<file path="src/rtl/poly_eval.sv">
// Horner-method polynomial evaluator: y = a_D*x^D + ... + a_0, one MAC per cycle.
// Operands are loaded over a shared bus with a press/release go handshake.
module poly_eval #(
    parameter int WIDTH  = 8,
    parameter int DEGREE = 2
) (
    input  logic             clk,
    input  logic             reset,
    input  logic             go,
    input  logic             keep_coef,
    input  logic [WIDTH-1:0] data_in,
    output logic [WIDTH-1:0] result,
    output logic             result_valid,
    output logic             overflow,
    output logic             busy,
    output logic [1:0]       phase,
    output logic [3:0]       load_idx
);

    typedef enum logic [2:0] {
        S_LOAD_X,
        S_LOAD_X_WAIT,
        S_LOAD_C,
        S_LOAD_C_WAIT,
        S_INIT,
        S_STEP
    } state_t;

    localparam logic [3:0] D = 4'(DEGREE);
    localparam int FW = 2 * WIDTH + 1;

    state_t           state, state_nx;
    logic [WIDTH-1:0] x;
    logic [WIDTH-1:0] acc;
    logic [WIDTH-1:0] coef [0:DEGREE];
    logic             coef_valid;
    logic [3:0]       idx;
    logic [3:0]       k;
    logic             ovf;
    logic [WIDTH-1:0] coef_k;
    logic [FW-1:0]    full;
    logic             full_ovf;

    // Explicit compare-mux keeps the 4-bit k index independent of the array depth.
    always_comb begin
        coef_k = '0;
        for (int unsigned i = 0; i < DEGREE + 1; i++)
            if (k == 4'(i)) coef_k = coef[i];
    end

    always_comb begin
        full     = FW'(acc) * FW'(x) + FW'(coef_k);
        full_ovf = |full[FW-1:WIDTH];
    end

    always_ff @(posedge clk) begin
        if (reset) state <= S_LOAD_X;
        else       state <= state_nx;
    end

    always_comb begin
        state_nx = state;
        busy     = 1'b0;
        phase    = 2'd0;
        load_idx = 4'd0;
        case (state)
            S_LOAD_X:      if (go) state_nx = S_LOAD_X_WAIT;
            S_LOAD_X_WAIT: if (!go) state_nx = (keep_coef && coef_valid) ? S_INIT : S_LOAD_C;
            S_LOAD_C: begin
                phase    = 2'd1;
                load_idx = idx;
                if (go) state_nx = S_LOAD_C_WAIT;
            end
            S_LOAD_C_WAIT: begin
                phase    = 2'd1;
                load_idx = idx;
                if (!go) state_nx = (idx == 4'd0) ? S_INIT : S_LOAD_C;
            end
            S_INIT: begin
                busy     = 1'b1;
                phase    = 2'd2;
                state_nx = S_STEP;
            end
            S_STEP: begin
                busy  = 1'b1;
                phase = 2'd2;
                if (k == 4'd0) state_nx = S_LOAD_X;
            end
            default: state_nx = S_LOAD_X;
        endcase
    end

    always_ff @(posedge clk) begin
        if (reset) begin
            x            <= '0;
            acc          <= '0;
            coef_valid   <= 1'b0;
            idx          <= 4'd0;
            k            <= 4'd0;
            ovf          <= 1'b0;
            result       <= '0;
            result_valid <= 1'b0;
            overflow     <= 1'b0;
            for (int unsigned i = 0; i < DEGREE + 1; i++) coef[i] <= '0;
        end else begin
            case (state)
                S_LOAD_X: begin
                    if (go) begin
                        x            <= data_in;
                        result_valid <= 1'b0;
                    end
                end
                S_LOAD_X_WAIT: begin
                    if (!go && !(keep_coef && coef_valid)) idx <= D;
                end
                S_LOAD_C: begin
                    if (go) begin
                        for (int unsigned i = 0; i < DEGREE + 1; i++)
                            if (idx == 4'(i)) coef[i] <= data_in;
                    end
                end
                S_LOAD_C_WAIT: begin
                    if (!go) begin
                        if (idx == 4'd0) coef_valid <= 1'b1;
                        else             idx <= idx - 4'd1;
                    end
                end
                S_INIT: begin
                    acc <= coef[DEGREE];
                    k   <= D - 4'd1;
                    ovf <= 1'b0;
                end
                S_STEP: begin
                    acc <= full[WIDTH-1:0];
                    if (full_ovf) ovf <= 1'b1;
                    if (k == 4'd0) begin
                        result       <= full[WIDTH-1:0];
                        overflow     <= ovf | full_ovf;
                        result_valid <= 1'b1;
                    end else begin
                        k <= k - 4'd1;
                    end
                end
                default: ;
            endcase
        end
    end

endmodule

</file>
<file path="config.mk">
export PLATFORM = asap7
export DESIGN_NAME = poly_eval
export DESIGN_NICKNAME = d
export VERILOG_FILES = /design/src/rtl/poly_eval.sv
export SDC_FILE = /design/constraint.sdc
export NUM_CORES = 1
export LEC_CHECK = 0
export BUFFER_PORTS_ARGS = -buffer_cell BUFx2_ASAP7_75t_R
export CORE_ASPECT_RATIO = 0.75
export CORE_UTILIZATION = 55
export CORNER = BC
export DETAILED_ROUTE_END_ITERATION = 6
export HOLD_SLACK_MARGIN = 8.0
export PLACE_DENSITY_LB_ADDON = 0.15
export SETUP_SLACK_MARGIN = 30.0
export SLEW_MARGIN = 0
export SYNTH_ARGS = -nofsm -noshare
export SYNTH_HDL_FRONTEND = slang
export SYNTH_SLANG_ARGS = --single-unit
</file>
<file path="constraint.sdc">
# times in ps, capacitances in fF
create_clock -name clk -period 1410 [get_ports clk]
set_input_delay 141 -clock clk [delete_from_list [all_inputs] [get_ports clk]]
set_output_delay 141 -clock clk [all_outputs]
set_load 3 [all_outputs]
</file>
; ---- After elaboration in Yosys (flattened, before gate mapping)
; Memory sizes are Yosys's and may differ from the RTL's.
; Cells that the tools add are included.
[word_totals]
ff_bits = 39
ram_bits = 24
input_bits = 12
output_inout_bits = 17
wordCells = 105
n_memories = 1
[memory_table]
columns = name, depth, word_bits, rd, rd_ports_with_merged_regs, write_ports, line_no
row1 = coef, 3, 8, 3, 0, 3, 35  ; logic [WIDTH-1:0] coef [0:DEGREE];
[op_classes]
n_addsub = 3
n_mul = 1
n_eq_ne = 18
n_mux = 46
bitwise = 5
reduce_logical = 21
[op_table]
columns = operator, n
row1 = $mux 8, 6
row2 = $mux 1, 21
row3 = $mux 3, 7
row4 = $mux 4, 5
row5 = $ne 2x2->1 const B, 9
row6 = $pmux 3 s6, 1
row7 = $add 16x8->17, 1
row8 = $mul 8x8->16, 1
row9 = $pmux 4 s2, 2
row10 = $pmux 8 s2, 1
row11 = $reduce_or 9->1, 1
row12 = $eq 4x1->1 const B, 2
row13 = $eq 4x2->1 const B, 2
row14 = $logic_not 4->1, 2
row15 = $reduce_and 2->1, 4
row16 = $sub 4x1->4 const B, 2
row17 = $eq 3x2->1 const B, 2
row18 = $eq 3x3->1 const B, 2
row19 = $reduce_and 3->1, 2
row20 = $reduce_bool 2->1, 3
row21 = $reduce_and 5->1, 1
row22 = $or 1x1->1, 4
row23 = $pmux 1 s2, 2
row24 = $pmux 2 s2, 1
row25 = 7 further kinds, 10

; ---- Longest topological paths before layout
; Gate-level depths: netlist of run 1.
[depth]
word_depth = 8
depth_mapped = 21
mapped_depth_nobuf = 19

; ---- Least setup slack after synthesis of run 1
; Ideal clock, no wire load.
[synth_timing]
path_kind = reg-to-reg
from = reg k[1]
to = reg ovf
t_arrival_ps = 549.9
t_required_ps = 1402.9
setup_slack_ps = 853.0
path_stages_with_launch = 22
synth_period_minus_slack_ps = 557.0
path_cell_list = DFFHQNx1 > BUFx3 > BUFx2 > NAND2x1 > OA211x2 > OA21x2 > FAx1 > INVx1 > FAx1 > INVx1 > AND2x2 > FAx1 > BUFx2 > INVx1 > NAND2x1 > OR5x1 > AO31x2 > AO21x2 > AND3x1 > OR5x1 > OR5x1 > AO21x2
[synth_between]
elab_chain_cells = 8
[synth_lines]
columns = item, line_no
row1 = start: declaration, 38  ; logic [3:0] k;
row2 = start signal: assignment, 130  ; k <= D - 4'd1;
row3 = start signal: assignment, 141  ; k <= k - 4'd1;
row4 = $logic_not 4->1, 48  ; if (k == 4'(i)) coef_k = coef[i];
row5 = $mux 8 (2 in series), 48
row6 = $mux 8 (*), 48
row7 = $add 16x8->17 (*), 52  ; full = FW'(acc) * FW'(x) + FW'(coef_k);
row8 = $reduce_or 9->1 (*), 53  ; full_ovf = |full[FW-1:WIDTH];
row9 = $ne 2x2->1 (no line) (*), --
row10 = $reduce_and 2->1 (no line) (*), --
row11 = end signal: assignment, 100  ; ovf <= 1'b0;
row12 = end signal: assignment, 131  ; ovf <= 1'b0;
row13 = end signal: assignment, 135  ; if (full_ovf) ovf <= 1'b1;
row14 = end: declaration, 39  ; logic ovf;
; Mark *: on every way between the ends. The rest lies on a longest branch, timed or not.
; A chain may end at the register's enable or synchronous reset.

; ---- Worst setup path in the final report of run 1
; Ends and elaborated chain as after synthesis.

==> results.txt, run 1 <==
The flow ran to the end, and the final reports show no timing, DRC or antenna violations. The post-detailed-route count of antenna-violating nets came out at 0. The routed design uses 775 um of M3 wire. Broken down by cell family, the worst path's largest delay share belongs to simple AND/OR/NAND/NOR gates. The number of standard cells after synthesis came out at 702. The number of endpoints with negative hold slack in the final report came out at 0. The part of the Yosys area used for sequential elements came out at 22.0%. The floorplan step set the die width to 16.2 um. For this run, the detailed router's first-pass iteration total came to 4.

The I/O pin count is 29. The maximum root-to-sink buffer count came out at 2. The routed wire length on M4 came out at 151 um. CTS placed an instance of BUFx4_ASAP7_75t_R at the clock tree root. The detailed-routing wirelength on M2 came out at 755 um. The summed instance area of the synthesized netlist is 83.6 um2. The synthesized-area fraction occupied by adder cells came out at 11.4%.

By area, the combinational part of the netlist is dominated by simple AND/OR/NAND/NOR gates. The cell area after placement is 84.0 um2. The least setup slack across all paths after layout is 727 ps. The synthesized area per cell is 0.119 um2.

The arrival time at the worst endpoint is 728 ps. The number of standard cells in the final layout excluding fillers is 779. Of the total synthesized cell area, the portion taken by AND, OR, NAND and NOR gates is 27.2%. The number of antenna diodes in the final layout is 0. The area enclosed by the die boundary came out at 206 um2. The category of the most critical setup path is flip-flop to flip-flop. Setup total negative slack on the finished layout was measured at 0 ps. Traced cell by cell, the critical path runs through NAND2x1, NOR2x1, OA21x2, FAx1, INVx1, FAx1, INVx1, AND2x2, FAx1, INVx1, NAND2x1, OR5x1, AO31x2, AO21x2, AND3x1, OR5x1, OR5x1, AO21x2. The worst hold path belongs to the class flip-flop to flip-flop. The setup violation total in the final timing report is 0. The standard-cell row count is 39.

Before CTS, the worst setup slack after placement is 731 ps. For this design the static power due to leakage is 59.3 nW. Of all nets on the critical path, the largest fanout is 20. In this run the top signal layer used is M5. In this run the critical register-to-register path is captured at ovf$_SDFFE_PP0P_.

The actual transition at the worst max-transition pin came out at 157 ps. The final HPWL from detailed placement is 1320 um. The setup check on the worst reg-to-reg path leaves a slack of 727 ps. The slowest stage of the critical path belongs to the cell FAx1_ASAP7_75t_R. For this configuration, the core starts out at a cell density of 55.9%. The compound-cell area share of the yosys netlist came out at 20.3%. For this run, the top clock speed supported by timing is 1.46 GHz. The number of clock sinks came out at 63. After detailed routing, the average wire length per cell comes to 2.18 um. From synthesis to final layout, the design area changed by 2.49%. TritonCTS built the clock tree. The H-tree depth came out at 3. The routed layout has 5835 vias. The congestion estimate from routability-driven global placement came to 0.565. The total of warnings raised by yosys came out at 1. The first-pass GRT wire length came out at 2660 um. The clock transition at the register clock pins on the worst setup and hold paths after CTS came out at 17 ps.

After detailed routing, the number of remaining DRC violations is 0. The quantity of I/O buffers inserted on ports came out at 28. The highest cell delay on the worst timing path is 102 ps. After clock tree synthesis, the flow added hold-fix buffers numbering 0. The final setup skew is 3.24 ps. The count of buffer and inverter cells on the critical path is 3. The count of cell types in the netlist came out at 41. For hold timing, the worst endpoint is coef_valid$_SDFFE_PP0P_. The number of cells on the worst reg-to-reg path is 18. After the first detailed-routing iteration, the DRC count stood at 132. The power density of the placed cells is 1650 nW/um2. The worst setup path is captured at a flip-flop.

TritonCTS created 9 clock buffers. DFFHQNx1_ASAP7_75t_R takes more of the synthesized area than any other cell. The largest net degree at the start of global routing is 32. Measured on the finished design, the core utilization comes to 57.3%. By area the synthesized netlist is led by DFFHQNx1_ASAP7_75t_R 22%, NOR2x1_ASAP7_75t_R 11%, FAx1_ASAP7_75t_R 9.5%. Across the VDD grid, the largest voltage drop is 0.000795 V. The critical register-to-register path startpoint is k[1]$_SDFFE_PP0P_.

The worst-skew pair later-pin latency is 47 ps. Synthesis inferred 63 register bits. The required time at the worst-slack endpoint came out at 1455 ps.

The worst hold path begins at coef_valid$_SDFFE_PP0P_. Total power for the finished layout comes to 142 uW. The core area came out at 150 um2. The total count of max-transition violations in the final report is 0. The area share of the largest cell type after synthesis is 22.0%. The number of nets at the end of the flow is 748. Once placement completed, the tool counted placed cells totaling 764. The summed area of non-filler cells in the final layout is 85.7 um2. The worst setup path is launched from a flip-flop. The detailed-route wire length came out at 1700 um. The number of buffers added for setup after CTS came out at 0. The overall fraction of global-route tracks in use is 10.1%.

The number of nets handed over by synthesis was 753. The post-cts gate resize count came out at 0. The die outline height came out at 12.7 um. Hold is met by 38.9 ps. The final worst-path cycle share is 48.4%. The number of maximum-capacitance constraint violations came out at 0.

Setup repair after global routing left no endpoint under its margin. The via count of the first global-routing pass is 5322. The tightest slew margin relative to the limit came out at 50.9%. The minimum clock period after layout came out at 683 ps.

The total global routing overflow came out at 0. After detailed routing, the number of vias per cell comes to 7.49. The fraction of final layout cells with drive strength greater than 1 is 32.7%. Counting instances, the worst hold path has a depth of 1. The synthesized-area fraction occupied by xor and xnor cells came out at 9.45%.
cells in the mapped netlist, drive strengths merged:
master  count
NOR2      107
INV        95
DFFHQN     63
AO21       48
BUF        44
OA211      41
FA         39
NAND2      39
XNOR2      36
OA21       27
AND2       25
OR2        19
OR3        19
AND3       15
XOR2       13
MAJ        12
OR4        12
AOI21       9
OAI21       9
AOI211      5
AND4        4
NAND3       4
AO211       3
AOI22       3
OR5         3
NOR3        2
OA31        2
AO221       1
AO31        1
OA22        1
OAI22       1
where the power goes:
group	switching, mW	total (mW)	internal, mW
clock	0.0249	0.0506	0.0257
combinational	0.00856	0.0155	0.00688
sequential	0.00593	0.0755	0.0695
cell usage in the layout (no fill, tap or decap), types with 13 or more instances in the layout:
master	count
XOR2x2_ASAP7_75t_R	13
FAx1_ASAP7_75t_R	39
OR3x1_ASAP7_75t_R	17
NOR2x1_ASAP7_75t_R	105
INVx1_ASAP7_75t_R	95
AO21x1_ASAP7_75t_R	46
OA21x2_ASAP7_75t_R	27
OA211x2_ASAP7_75t_R	41
BUFx2_ASAP7_75t_R	28
AND2x2_ASAP7_75t_R	25
NAND2x1_ASAP7_75t_R	39
DFFHQNx1_ASAP7_75t_R	63
AND3x1_ASAP7_75t_R	15
OR2x2_ASAP7_75t_R	18
XNOR2x2_ASAP7_75t_R	33
layer usage:
metal  up-vias  GRT usage (%)
M1        2179              -
M2        3288           27.3
M3         346           18.5
M4          22           2.29
M5           0           1.33
M6           0              0
M7           -              0
flip-flops by register name, indices dropped and copies added (netlist names):
register,count
overflow,1
result_valid,1
x,8
coef,24
result,8
ovf,1
acc,8
k,4
state,3
idx,4
coef_valid,1
worst reg2reg max path, stage delays in order (launching register included):
cell and delay [ps]:
DFFHQNx1_ASAP7_75t_R 84, NAND2x1_ASAP7_75t_R 55, NOR2x1_ASAP7_75t_R 14, OA21x2_ASAP7_75t_R 20
FAx1_ASAP7_75t_R 30, INVx1_ASAP7_75t_R 13, FAx1_ASAP7_75t_R 84, INVx1_ASAP7_75t_R 36
AND2x2_ASAP7_75t_R 22, FAx1_ASAP7_75t_R 102, INVx1_ASAP7_75t_R 28, NAND2x1_ASAP7_75t_R 9
OR5x1_ASAP7_75t_R 37, AO31x2_ASAP7_75t_R 19, AO21x2_ASAP7_75t_R 26, AND3x1_ASAP7_75t_R 16
OR5x1_ASAP7_75t_R 33, OR5x1_ASAP7_75t_R 35, AO21x2_ASAP7_75t_R 19
logic make-up after synthesis:
group	count (synthesis)
buffers and inverters	139
adder cells (fa/ha/maj)	51
AO/OA/AOI/OAI	151
XOR/XNOR	49
AND/OR/NAND/NOR	249
flip-flops	63
final cells by class:
class                           count  area [um2]
Clock buffer                       13        1.50
Timing Repair Buffer               28        2.04
Clock inverter                      2       0.146
Sequential cell                    63        18.4
Multi-Input combinational cell    500        57.2
Inverter                           95        4.16
Tap cell                           78        2.27
Fill cell                         789        63.9
worst max path at each step:
| stage | to | depth (start not counted) | from |
|---|---|---|---|
| after global routing | ovf$_SDFFE_PP0P_ | 18 | k[1]$_SDFFE_PP0P_ |
| after floorplan | ovf$_SDFFE_PP0P_ | 21 | k[1]$_SDFFE_PP0P_ |
| after CTS | ovf$_SDFFE_PP0P_ | 18 | k[1]$_SDFFE_PP0P_ |
| final | ovf$_SDFFE_PP0P_ | 18 | k[1]$_SDFFE_PP0P_ |
| after detailed placement | ovf$_SDFFE_PP0P_ | 18 | k[1]$_SDFFE_PP0P_ |
| after global placement | ovf$_SDFFE_PP0P_ | 18 | k[1]$_SDFFE_PP0P_ |
(Power assumes the default switching activity.)
==> run 2, diff against run 1 <==
==> constraint.sdc (replaced) <==
# times in ps, capacitances in fF
create_clock -name clk -period 563 [get_ports clk]
set_input_delay 56.3 -clock clk [delete_from_list [all_inputs] [get_ports clk]]
set_output_delay 56.3 -clock clk [all_outputs]
set_load 3 [all_outputs]
==> run 2 against run 1 <==
Sequential share of layout area down 0.54 points. Clock-buffer cell count up 1. Cell area rose by 2.7%. First-iteration DRC count increased by 29%. Combinational power rose to 3.0 times the previous value. Sequential cell count stayed put. Via count rose by 2.1%. Largest power group unchanged. Sequential power is 140% higher. Clock skew is 0.40 ps lower. Global-route usage is 0.071 points higher. Non-clock buffer count grew 27. Final cell count increased by 3.3%. Critical endpoint unchanged.
==> results.txt, run 2 (synthesized netlist as in run 1, its figures left out) <==
The die outline width is 16.2 um (unchanged). The largest net degree at the start of global routing is 32 (unchanged). The proportion of total power due to net switching is 27.4% (-0.43 points). The synthesis-to-finish area growth is 5.30%. The cell leakage power came out at 63.2 nW (+6.6%). The library cells used most frequently in the layout, excluding fill and tap cells, are 105 x NOR2x1_ASAP7_75t_R, 94 x INVx1_ASAP7_75t_R, 61 x DFFHQNx1_ASAP7_75t_R.

The tightest slew margin relative to the limit was 51.9% (+0.95 points). The clock buffer count from CTS is 9 (unchanged). The effective utilization at floorplan is 55.9% (unchanged). The actual transition at the worst max-transition pin is 154 ps (-3.05 ps). The remaining routing DRC violations is 0 (unchanged). The via total after detailed routing is 5955 (+2.1%).

The fraction of final layout cells with drive strength greater than 1 came out at 35.6% (+3.0 points). The worst-skew pair later-pin latency came to 46 ps (about the same). The H-tree depth is 3 (unchanged). The required time at the worst-slack endpoint is 609 ps (-846 ps). The average vias per placed instance is 7.40 (-1.2%). The detailed-route wire length came out at 1690 um (-0.35%).

The largest fanout of any net on the critical path came to 8 (-60%). The proportion of power drawn by the clock network is 34.7% (-1.1 points). The total internal power came to 257 uW (+150%). The power density of the placed cells came out at 4020 nW/um2 (+140%). The worst setup path is captured at a flip-flop. The overall fraction of global-route tracks in use is 10.2% (+0.071 points). The largest register by flop count is coef. The number of filler instances in the final layout came out at 820 (+3.9%). The number of nets at the end of the flow is 775 (+3.6%).

In this run the worst hold path is classified as input pin to flip-flop. The number of maximum-capacitance constraint violations came to 0 (unchanged). The maximum clock rate came out at 1.93 GHz (+32%).

The multi-input logic area is 57.2 um2 (+0.10%). The core area is 150 um2 (unchanged). The total count of max-transition violations in the final report came out at 0 (unchanged). The standard-cell row count is 39 (unchanged). The startpoint class of the critical path is a flip-flop. The switching power of the nets came out at 96.9 uW (+150%).

The via count of the first global-routing pass is 5391 (+1.3%). The clock transition at the register clock pins on the worst setup and hold paths after CTS came out at 16 ps (about the same). The final setup skew is 2.84 ps (-0.400 ps).

The quantity of I/O buffers inserted on ports came out at 28 (unchanged). The maximum vdd drop was 0.00199 V (+150%). The tree is rooted in a BUFx4_ASAP7_75t_R. The post-detailed-route count of antenna-violating nets is 0 (unchanged). The utilization after layout is 58.9% (+1.6 points). The final HPWL from detailed placement came out at 1340 um (+1.4%). The number of detailed-route iterations in the first pass is 4 (unchanged).

Setup repair after global routing left no endpoint under its margin. The placement-stage worst setup slack is 19.7 ps (-712 ps). The category of the most critical setup path is flip-flop to flip-flop. The arrival time at the worst endpoint came to 564 ps (-164 ps).

The final worst-path cycle share is 91.9% (+44 points). The total global routing overflow is 0 (unchanged). The final weighted congestion in routability-driven placement came out at 0.577 (+2.2%).

The minimum clock period after layout came out at 518 ps (-165 ps). The register area was 18.4 um2 (+0.16%). The portion of total power attributed to sequential cells is 52.1% (-1.2 points). The logic gate share of total power came out at 13.2% (+2.3 points). The final-layout setup total negative slack is 0 ps (unchanged).

The die outline height was 12.7 um (unchanged). The run finished with clean final reports. The setup violation total in the final timing report came out at 0 (unchanged).

The count of inserted antenna diode cells came out at 0 (unchanged). The first-pass GRT wire length came out at 2690 um (+1.4%). The number of endpoints with negative hold slack in the final report was 0 (unchanged). The maximum root-to-sink buffer count is 2 (unchanged). The area enclosed by the die boundary came out at 206 um2 (unchanged).

The I/O pin count is 29 (unchanged). The number of DRC markers in iteration 0 came out at 170 (+29%). The least setup slack across all paths after layout came out at 45.4 ps (-682 ps). The flip-flop count of the largest register, all copies and words added is 24 (unchanged).

The average wire per cell in the routed design came to 2.10 um (-3.6%). TritonCTS built the clock tree. The library cell used most frequently in the layout, excluding fill and tap cells, is NOR2x1_ASAP7_75t_R. The number of clock sinks is 63 (unchanged).

The total power draw is 354 uW (+150%).
==> run 2: path summary, 6_finish.rpt <==
kind / start / endpoint / slack [ps] / cells past startpoint
worst max-delay path: k[1]$_SDFFE_PP0P_ / ovf$_SDFFE_PP0P_ / 45 / 19
worst min-delay path: go / state[0]$_SDFFE_PP0P_ / 30 / 3
worst max register to register: k[1]$_SDFFE_PP0P_ / ovf$_SDFFE_PP0P_ / 45 / 19
worst min register to register: coef_valid$_SDFFE_PP0P_ / coef_valid$_SDFFE_PP0P_ / 39 / 1
==> run 2: layer usage <==
| metal | vias to the layer above | GRT usage [%] | wire length (um) | part of all wire (%) |
|---|---|---|---|---|
| M4 | 18 | 3.29 | 179 | 11 |
| M2 | 3385 | 27.3 | 746 | 44 |
| M5 | 0 | 1.29 | 14 | 0.83 |
| M7 | - | 0 | 0 | 0 |
| M3 | 320 | 18.0 | 752 | 44 |
| M6 | 0 | 0 | 0 | 0 |
| M1 | 2232 | - | - | - |
==> run 2: per-stage QoR <==
step                cells  hold slack, ps  area [um2]
finish                805            30.2        88.0
global route          805            28.3        88.0
CTS                   803            28.5        87.8
detailed placement    788            38.4        86.2
global placement      788            38.1        86.2
floorplan             702            37.0        83.9
==> run 2: worst max-delay path: stages (launching register included) <==
cell	delay, ps
DFFHQNx2_ASAP7_75t_R	55
BUFx3_ASAP7_75t_R	24
NAND2x1_ASAP7_75t_R	7
OA211x2_ASAP7_75t_R	25
OA21x2_ASAP7_75t_R	20
FAx1_ASAP7_75t_R	29
INVx1_ASAP7_75t_R	14
FAx1_ASAP7_75t_R	46
BUFx3_ASAP7_75t_R	25
XNOR2x1_ASAP7_75t_R	18
XNOR2x1_ASAP7_75t_R	29
XOR2x2_ASAP7_75t_R	32
FAx1_ASAP7_75t_R	17
OA31x2_ASAP7_75t_R	27
OA31x2_ASAP7_75t_R	21
OA211x2_ASAP7_75t_R	29
OA21x2_ASAP7_75t_R	19
OR5x1_ASAP7_75t_R	26
OR5x1_ASAP7_75t_R	30
AO21x2_ASAP7_75t_R	19
==> run 2: repair_timing <==
action / in CTS / in global routing
pin swaps: 1 / 2
setup endpoints to repair: 2 / 2
hold buffers: 0 / 0
setup buffers: 1 / 2
gates cloned: 0 / 0
gates resized for setup: 0 / 2
==> run 2: layout make-up <==
cell class / count / share of cell area (%)
inverters: 95 / 4.74
well taps: 78 / 2.58
multi-input cells: 500 / 65.0
flip-flops and latches: 63 / 20.9
clock buffers: 14 / 1.74
repair buffers: 55 / 5.00
==> run 2: power groups by stage <==
| stage | Sequential [mW] | Clock (mW) | Combinational, mW |
|---|---|---|---|
| finish | 0.184 | 0.123 | 0.0468 |
| global route | 0.185 | 0.129 | 0.0488 |
| CTS | 0.184 | 0.124 | 0.0464 |
| detailed placement | 0.190 | 0 | 0.0463 |
| global placement | 0.190 | 0 | 0.0459 |
| floorplan | 0.183 | 0 | 0.0480 |
==> run 3, diff against run 2 <==
--- a/config.mk
+++ b/config.mk
@@ -5,11 +5,11 @@
 export SDC_FILE = /design/constraint.sdc
 export NUM_CORES = 1
 export LEC_CHECK = 0
-export BUFFER_PORTS_ARGS = -buffer_cell BUFx2_ASAP7_75t_R
 export CORE_ASPECT_RATIO = 0.75
-export CORE_UTILIZATION = 55
+export CORE_UTILIZATION = 29
 export CORNER = BC
 export DETAILED_ROUTE_END_ITERATION = 6
+export DONT_BUFFER_PORTS = 1
 export HOLD_SLACK_MARGIN = 8.0
 export PLACE_DENSITY_LB_ADDON = 0.15
 export SETUP_SLACK_MARGIN = 30.0
==> run 3 against run 2 <==
Wire length is 17% higher. Core utilization fell by 28 points. Non-clock buffer count shrank 22. Clock power grew 26%. Hold slack got worse by 17 ps. Cell area about the same. Global-route usage decreased by 3.4 points. Setup slack gained 1.4 ps. Die area grew 75%. Critical endpoint unchanged. Largest cell class unchanged. Largest power group unchanged.
==> results.txt, run 3 (synthesized netlist as in run 1, its figures left out) <==
The element type at the critical path end is a flip-flop. The fraction of final layout cells with drive strength greater than 1 is 33.7% (-2.0 points). The standard-cell row count is 54 (+38%). The core area is 285 um2 (+91%). The cell area after placement came out at 85.0 um2 (-1.4%). The detailed-route wire length was 1980 um (+17%). The first-pass GRT wire length came out at 3000 um (+12%). The quantity of I/O buffers inserted on ports is 0 (-100%).

The post-detailed-route count of antenna-violating nets is 0 (unchanged). The worst-skew pair later-pin latency came out at 50 ps (+4 ps). Clock tree synthesis selected as its root buffer the cell BUFx4_ASAP7_75t_R.

The number of nets at the end of the flow is 753 (-2.8%). The most critical setup path has its endpoint at ovf$_SDFFE_PP0P_. The placement-stage worst setup slack is 33.2 ps (+13.4 ps). The actual transition at the worst max-transition pin was 168 ps (+14.5 ps). The least setup slack across all paths after layout was 46.8 ps (+1.39 ps). The H-tree depth came out at 3 (unchanged). The largest register by flop count is coef. The number of endpoints with negative hold slack in the final report was 0 (unchanged). The overall fraction of global-route tracks in use came out at 6.78% (-3.4 points).

The power density of the placed cells is 4370 nW/um2 (+8.7%). The clock buffer count from CTS is 9 (unchanged). The multi-input logic area is 57.2 um2 (unchanged).

The min-delay analysis places its worst path in the category input pin to flip-flop. The signal on the critical path passes through BUFx3, NAND2x1, OA211x2, OA21x2, FAx1, INVx1, FAx1, BUFx3, XNOR2x1, XNOR2x1, XOR2x2, FAx1, OA31x2, OA31x2, OA211x2, OA21x2, OR5x1, OR5x1, AO21x2. The synthesis-to-finish area growth came out at 5.20% (about the same). The tightest slew margin relative to the limit came out at 47.4% (-4.5 points). The critical register-to-register path startpoint is k[1]$_SDFFE_PP0P_. The flow ran to the end, and the final reports show no timing, DRC or antenna violations. The area enclosed by the die boundary was 361 um2 (+75%).

The standard cell with the maximum stage delay on the critical path is DFFHQNx2_ASAP7_75t_R. The category of the most critical setup path is flip-flop to flip-flop. The number of filler instances in the final layout came out at 1358 (+66%). The final-layout setup total negative slack is 0 ps (unchanged). The number of DRC markers in iteration 0 came out at 114 (-33%).

The arrival time at the worst endpoint is 562 ps (-2 ps). The endpoint of the lowest-slack register-to-register path is ovf$_SDFFE_PP0P_. The final worst-path cycle share is 91.7% (-0.25 points). The number of cells on the worst reg-to-reg path was 19 (unchanged).

The register area came out at 18.4 um2 (about the same). The total count of max-transition violations in the final report came out at 0 (unchanged). The utilization after layout came out at 30.9% (-28 points). The critical path starts at k[1]$_SDFFE_PP0P_. In this design, the critical path's most frequently occurring cell is FAx1_ASAP7_75t_R. The worst setup path is launched from a flip-flop. The cell depth of the worst hold path is 1 (-2). The cell leakage power came out at 62.9 nW (-0.48%). The I/O pin count came to 29 (unchanged). The final setup skew is 4.65 ps (+1.81 ps). The total global routing overflow is 0 (unchanged).

The worst hold margin is 13.3 ps (-16.9 ps). The number of detailed-route iterations in the first pass is 3 (-1). The largest fanout of any net on the critical path is 9 (+1). The average wire per cell in the routed design is 2.43 um (+15%).

In the layout the commonest cells are 105 x NOR2x1_ASAP7_75t_R, 94 x INVx1_ASAP7_75t_R, 62 x DFFHQNx1_ASAP7_75t_R. The register-to-register setup slack came out at 47 ps (about the same). The via total after detailed routing is 5886 (-1.2%). The maximum root-to-sink buffer count came to 2 (unchanged). The setup violation total in the final timing report came to 0 (unchanged). Setup repair after global routing left no endpoint under its margin.

The via count of the first global-routing pass is 5305 (-1.6%). The final weighted congestion in routability-driven placement came out at 0.579 (+0.36%). The average vias per placed instance came out at 7.22 (-2.4%).

The maximum clock rate is 1.94 GHz (+0.27%). The number of clock sinks is 63 (unchanged). The minimum clock period after layout came out at 516 ps (-1.39 ps).

The final HPWL from detailed placement came out at 1560 um (+17%). The clock transition at the register clock pins on the worst setup and hold paths after CTS came out at 18 ps (+2 ps). The largest net degree at the start of global routing came out at 32 (unchanged).

The number of maximum-capacitance constraint violations came out at 0 (unchanged). The remaining routing DRC violations is 0 (unchanged). The die outline height was 16.7 um (+32%). The flip-flop count of the largest register, all copies and words added is 24 (unchanged).

The summed area of non-filler cells in the final layout came to 87.9 um2 (about the same). The maximum vdd drop was 0.00137 V (-31%). The required time at the worst-slack endpoint is 609 ps (about the same). The die outline width is 21.6 um (+33%). The count of inserted antenna diode cells is 0 (unchanged). TritonCTS built the clock tree.

The library cell used most frequently in the layout, excluding fill and tap cells, is NOR2x1_ASAP7_75t_R. The effective utilization at floorplan came out at 29.3% (-27 points). The highest cell delay on the worst timing path is 50 ps (-4 ps).
[run 3: changes by cell type in the layout (fill, tap and decap cells not counted), sizes merged]
cell  delta
BUF     -23
INV      +3
[run 3: repair_timing]
action / 4_1_cts / 5_1_grt
setup buffers: 0 / 8
hold endpoints to repair: 9 / 1
gates resized for setup: 0 / 1
setup endpoints to repair: 0 / 2
hold buffers: 2 / 1
[run 3: worst min path at each step]
| stage | from | to | slack [ps] |
|---|---|---|---|
| floorplan | coef_valid$_SDFFE_PP0P_ | coef_valid$_SDFFE_PP0P_ | 37 |
| global placement | coef_valid$_SDFFE_PP0P_ | coef_valid$_SDFFE_PP0P_ | 38 |
| detailed placement | coef_valid$_SDFFE_PP0P_ | coef_valid$_SDFFE_PP0P_ | 39 |
| CTS | go | coef_valid$_SDFFE_PP0P_ | 10 |
| global route | data_in[5] | x[5]$_SDFFE_PP0P_ | 10 |
| finish | data_in[5] | x[5]$_SDFFE_PP0P_ | 13 |
[run 3: area by class of cell]
type                       count  share of cell area [%]
inverter                      95                    4.74
timing repair buffer          33                    3.37
multi-input combinational    500                    65.1
sequential                    63                    20.9
tap                          108                    3.58
clock buffer                  13                    2.02
clock inverter                 3                   0.282
[run 3: routing by layer]
metal	vias up	GRT usage (%)	routed length (um)
M3	306	10.8	792
M7	-	0	0
M5	0	1.01	28
M1	2191	-	-
M2	3359	19.0	993
M4	30	2.58	163
M6	0	0	0
[run 3: power by group]
group	switching, mW	total [mW]	leakage (nW)	internal (mW)
Sequential	0.00947	0.183	10.4	0.174
Combinational	0.0272	0.0463	50.8	0.0191
Clock	0.0718	0.155	1.68	0.0831
[run 3: metrics by stage]
stage / instances / power [mW]
2_1_floorplan: 702 / 0.231
3_3_place_gp: 788 / 0.234
3_5_place_dp: 788 / 0.234
4_1_cts: 806 / 0.387
5_1_grt: 815 / 0.396
6_report: 815 / 0.385
[run 3: worst max-delay path: cells and delay by family (launching register included)]
kind / cells / cell delay, ps
fa+ha+maj: 3 / 96
flops: 1 / 50
xor+xnor: 3 / 79
buf+inv: 3 / 62
compound gates: 7 / 159
simple gates: 3 / 61
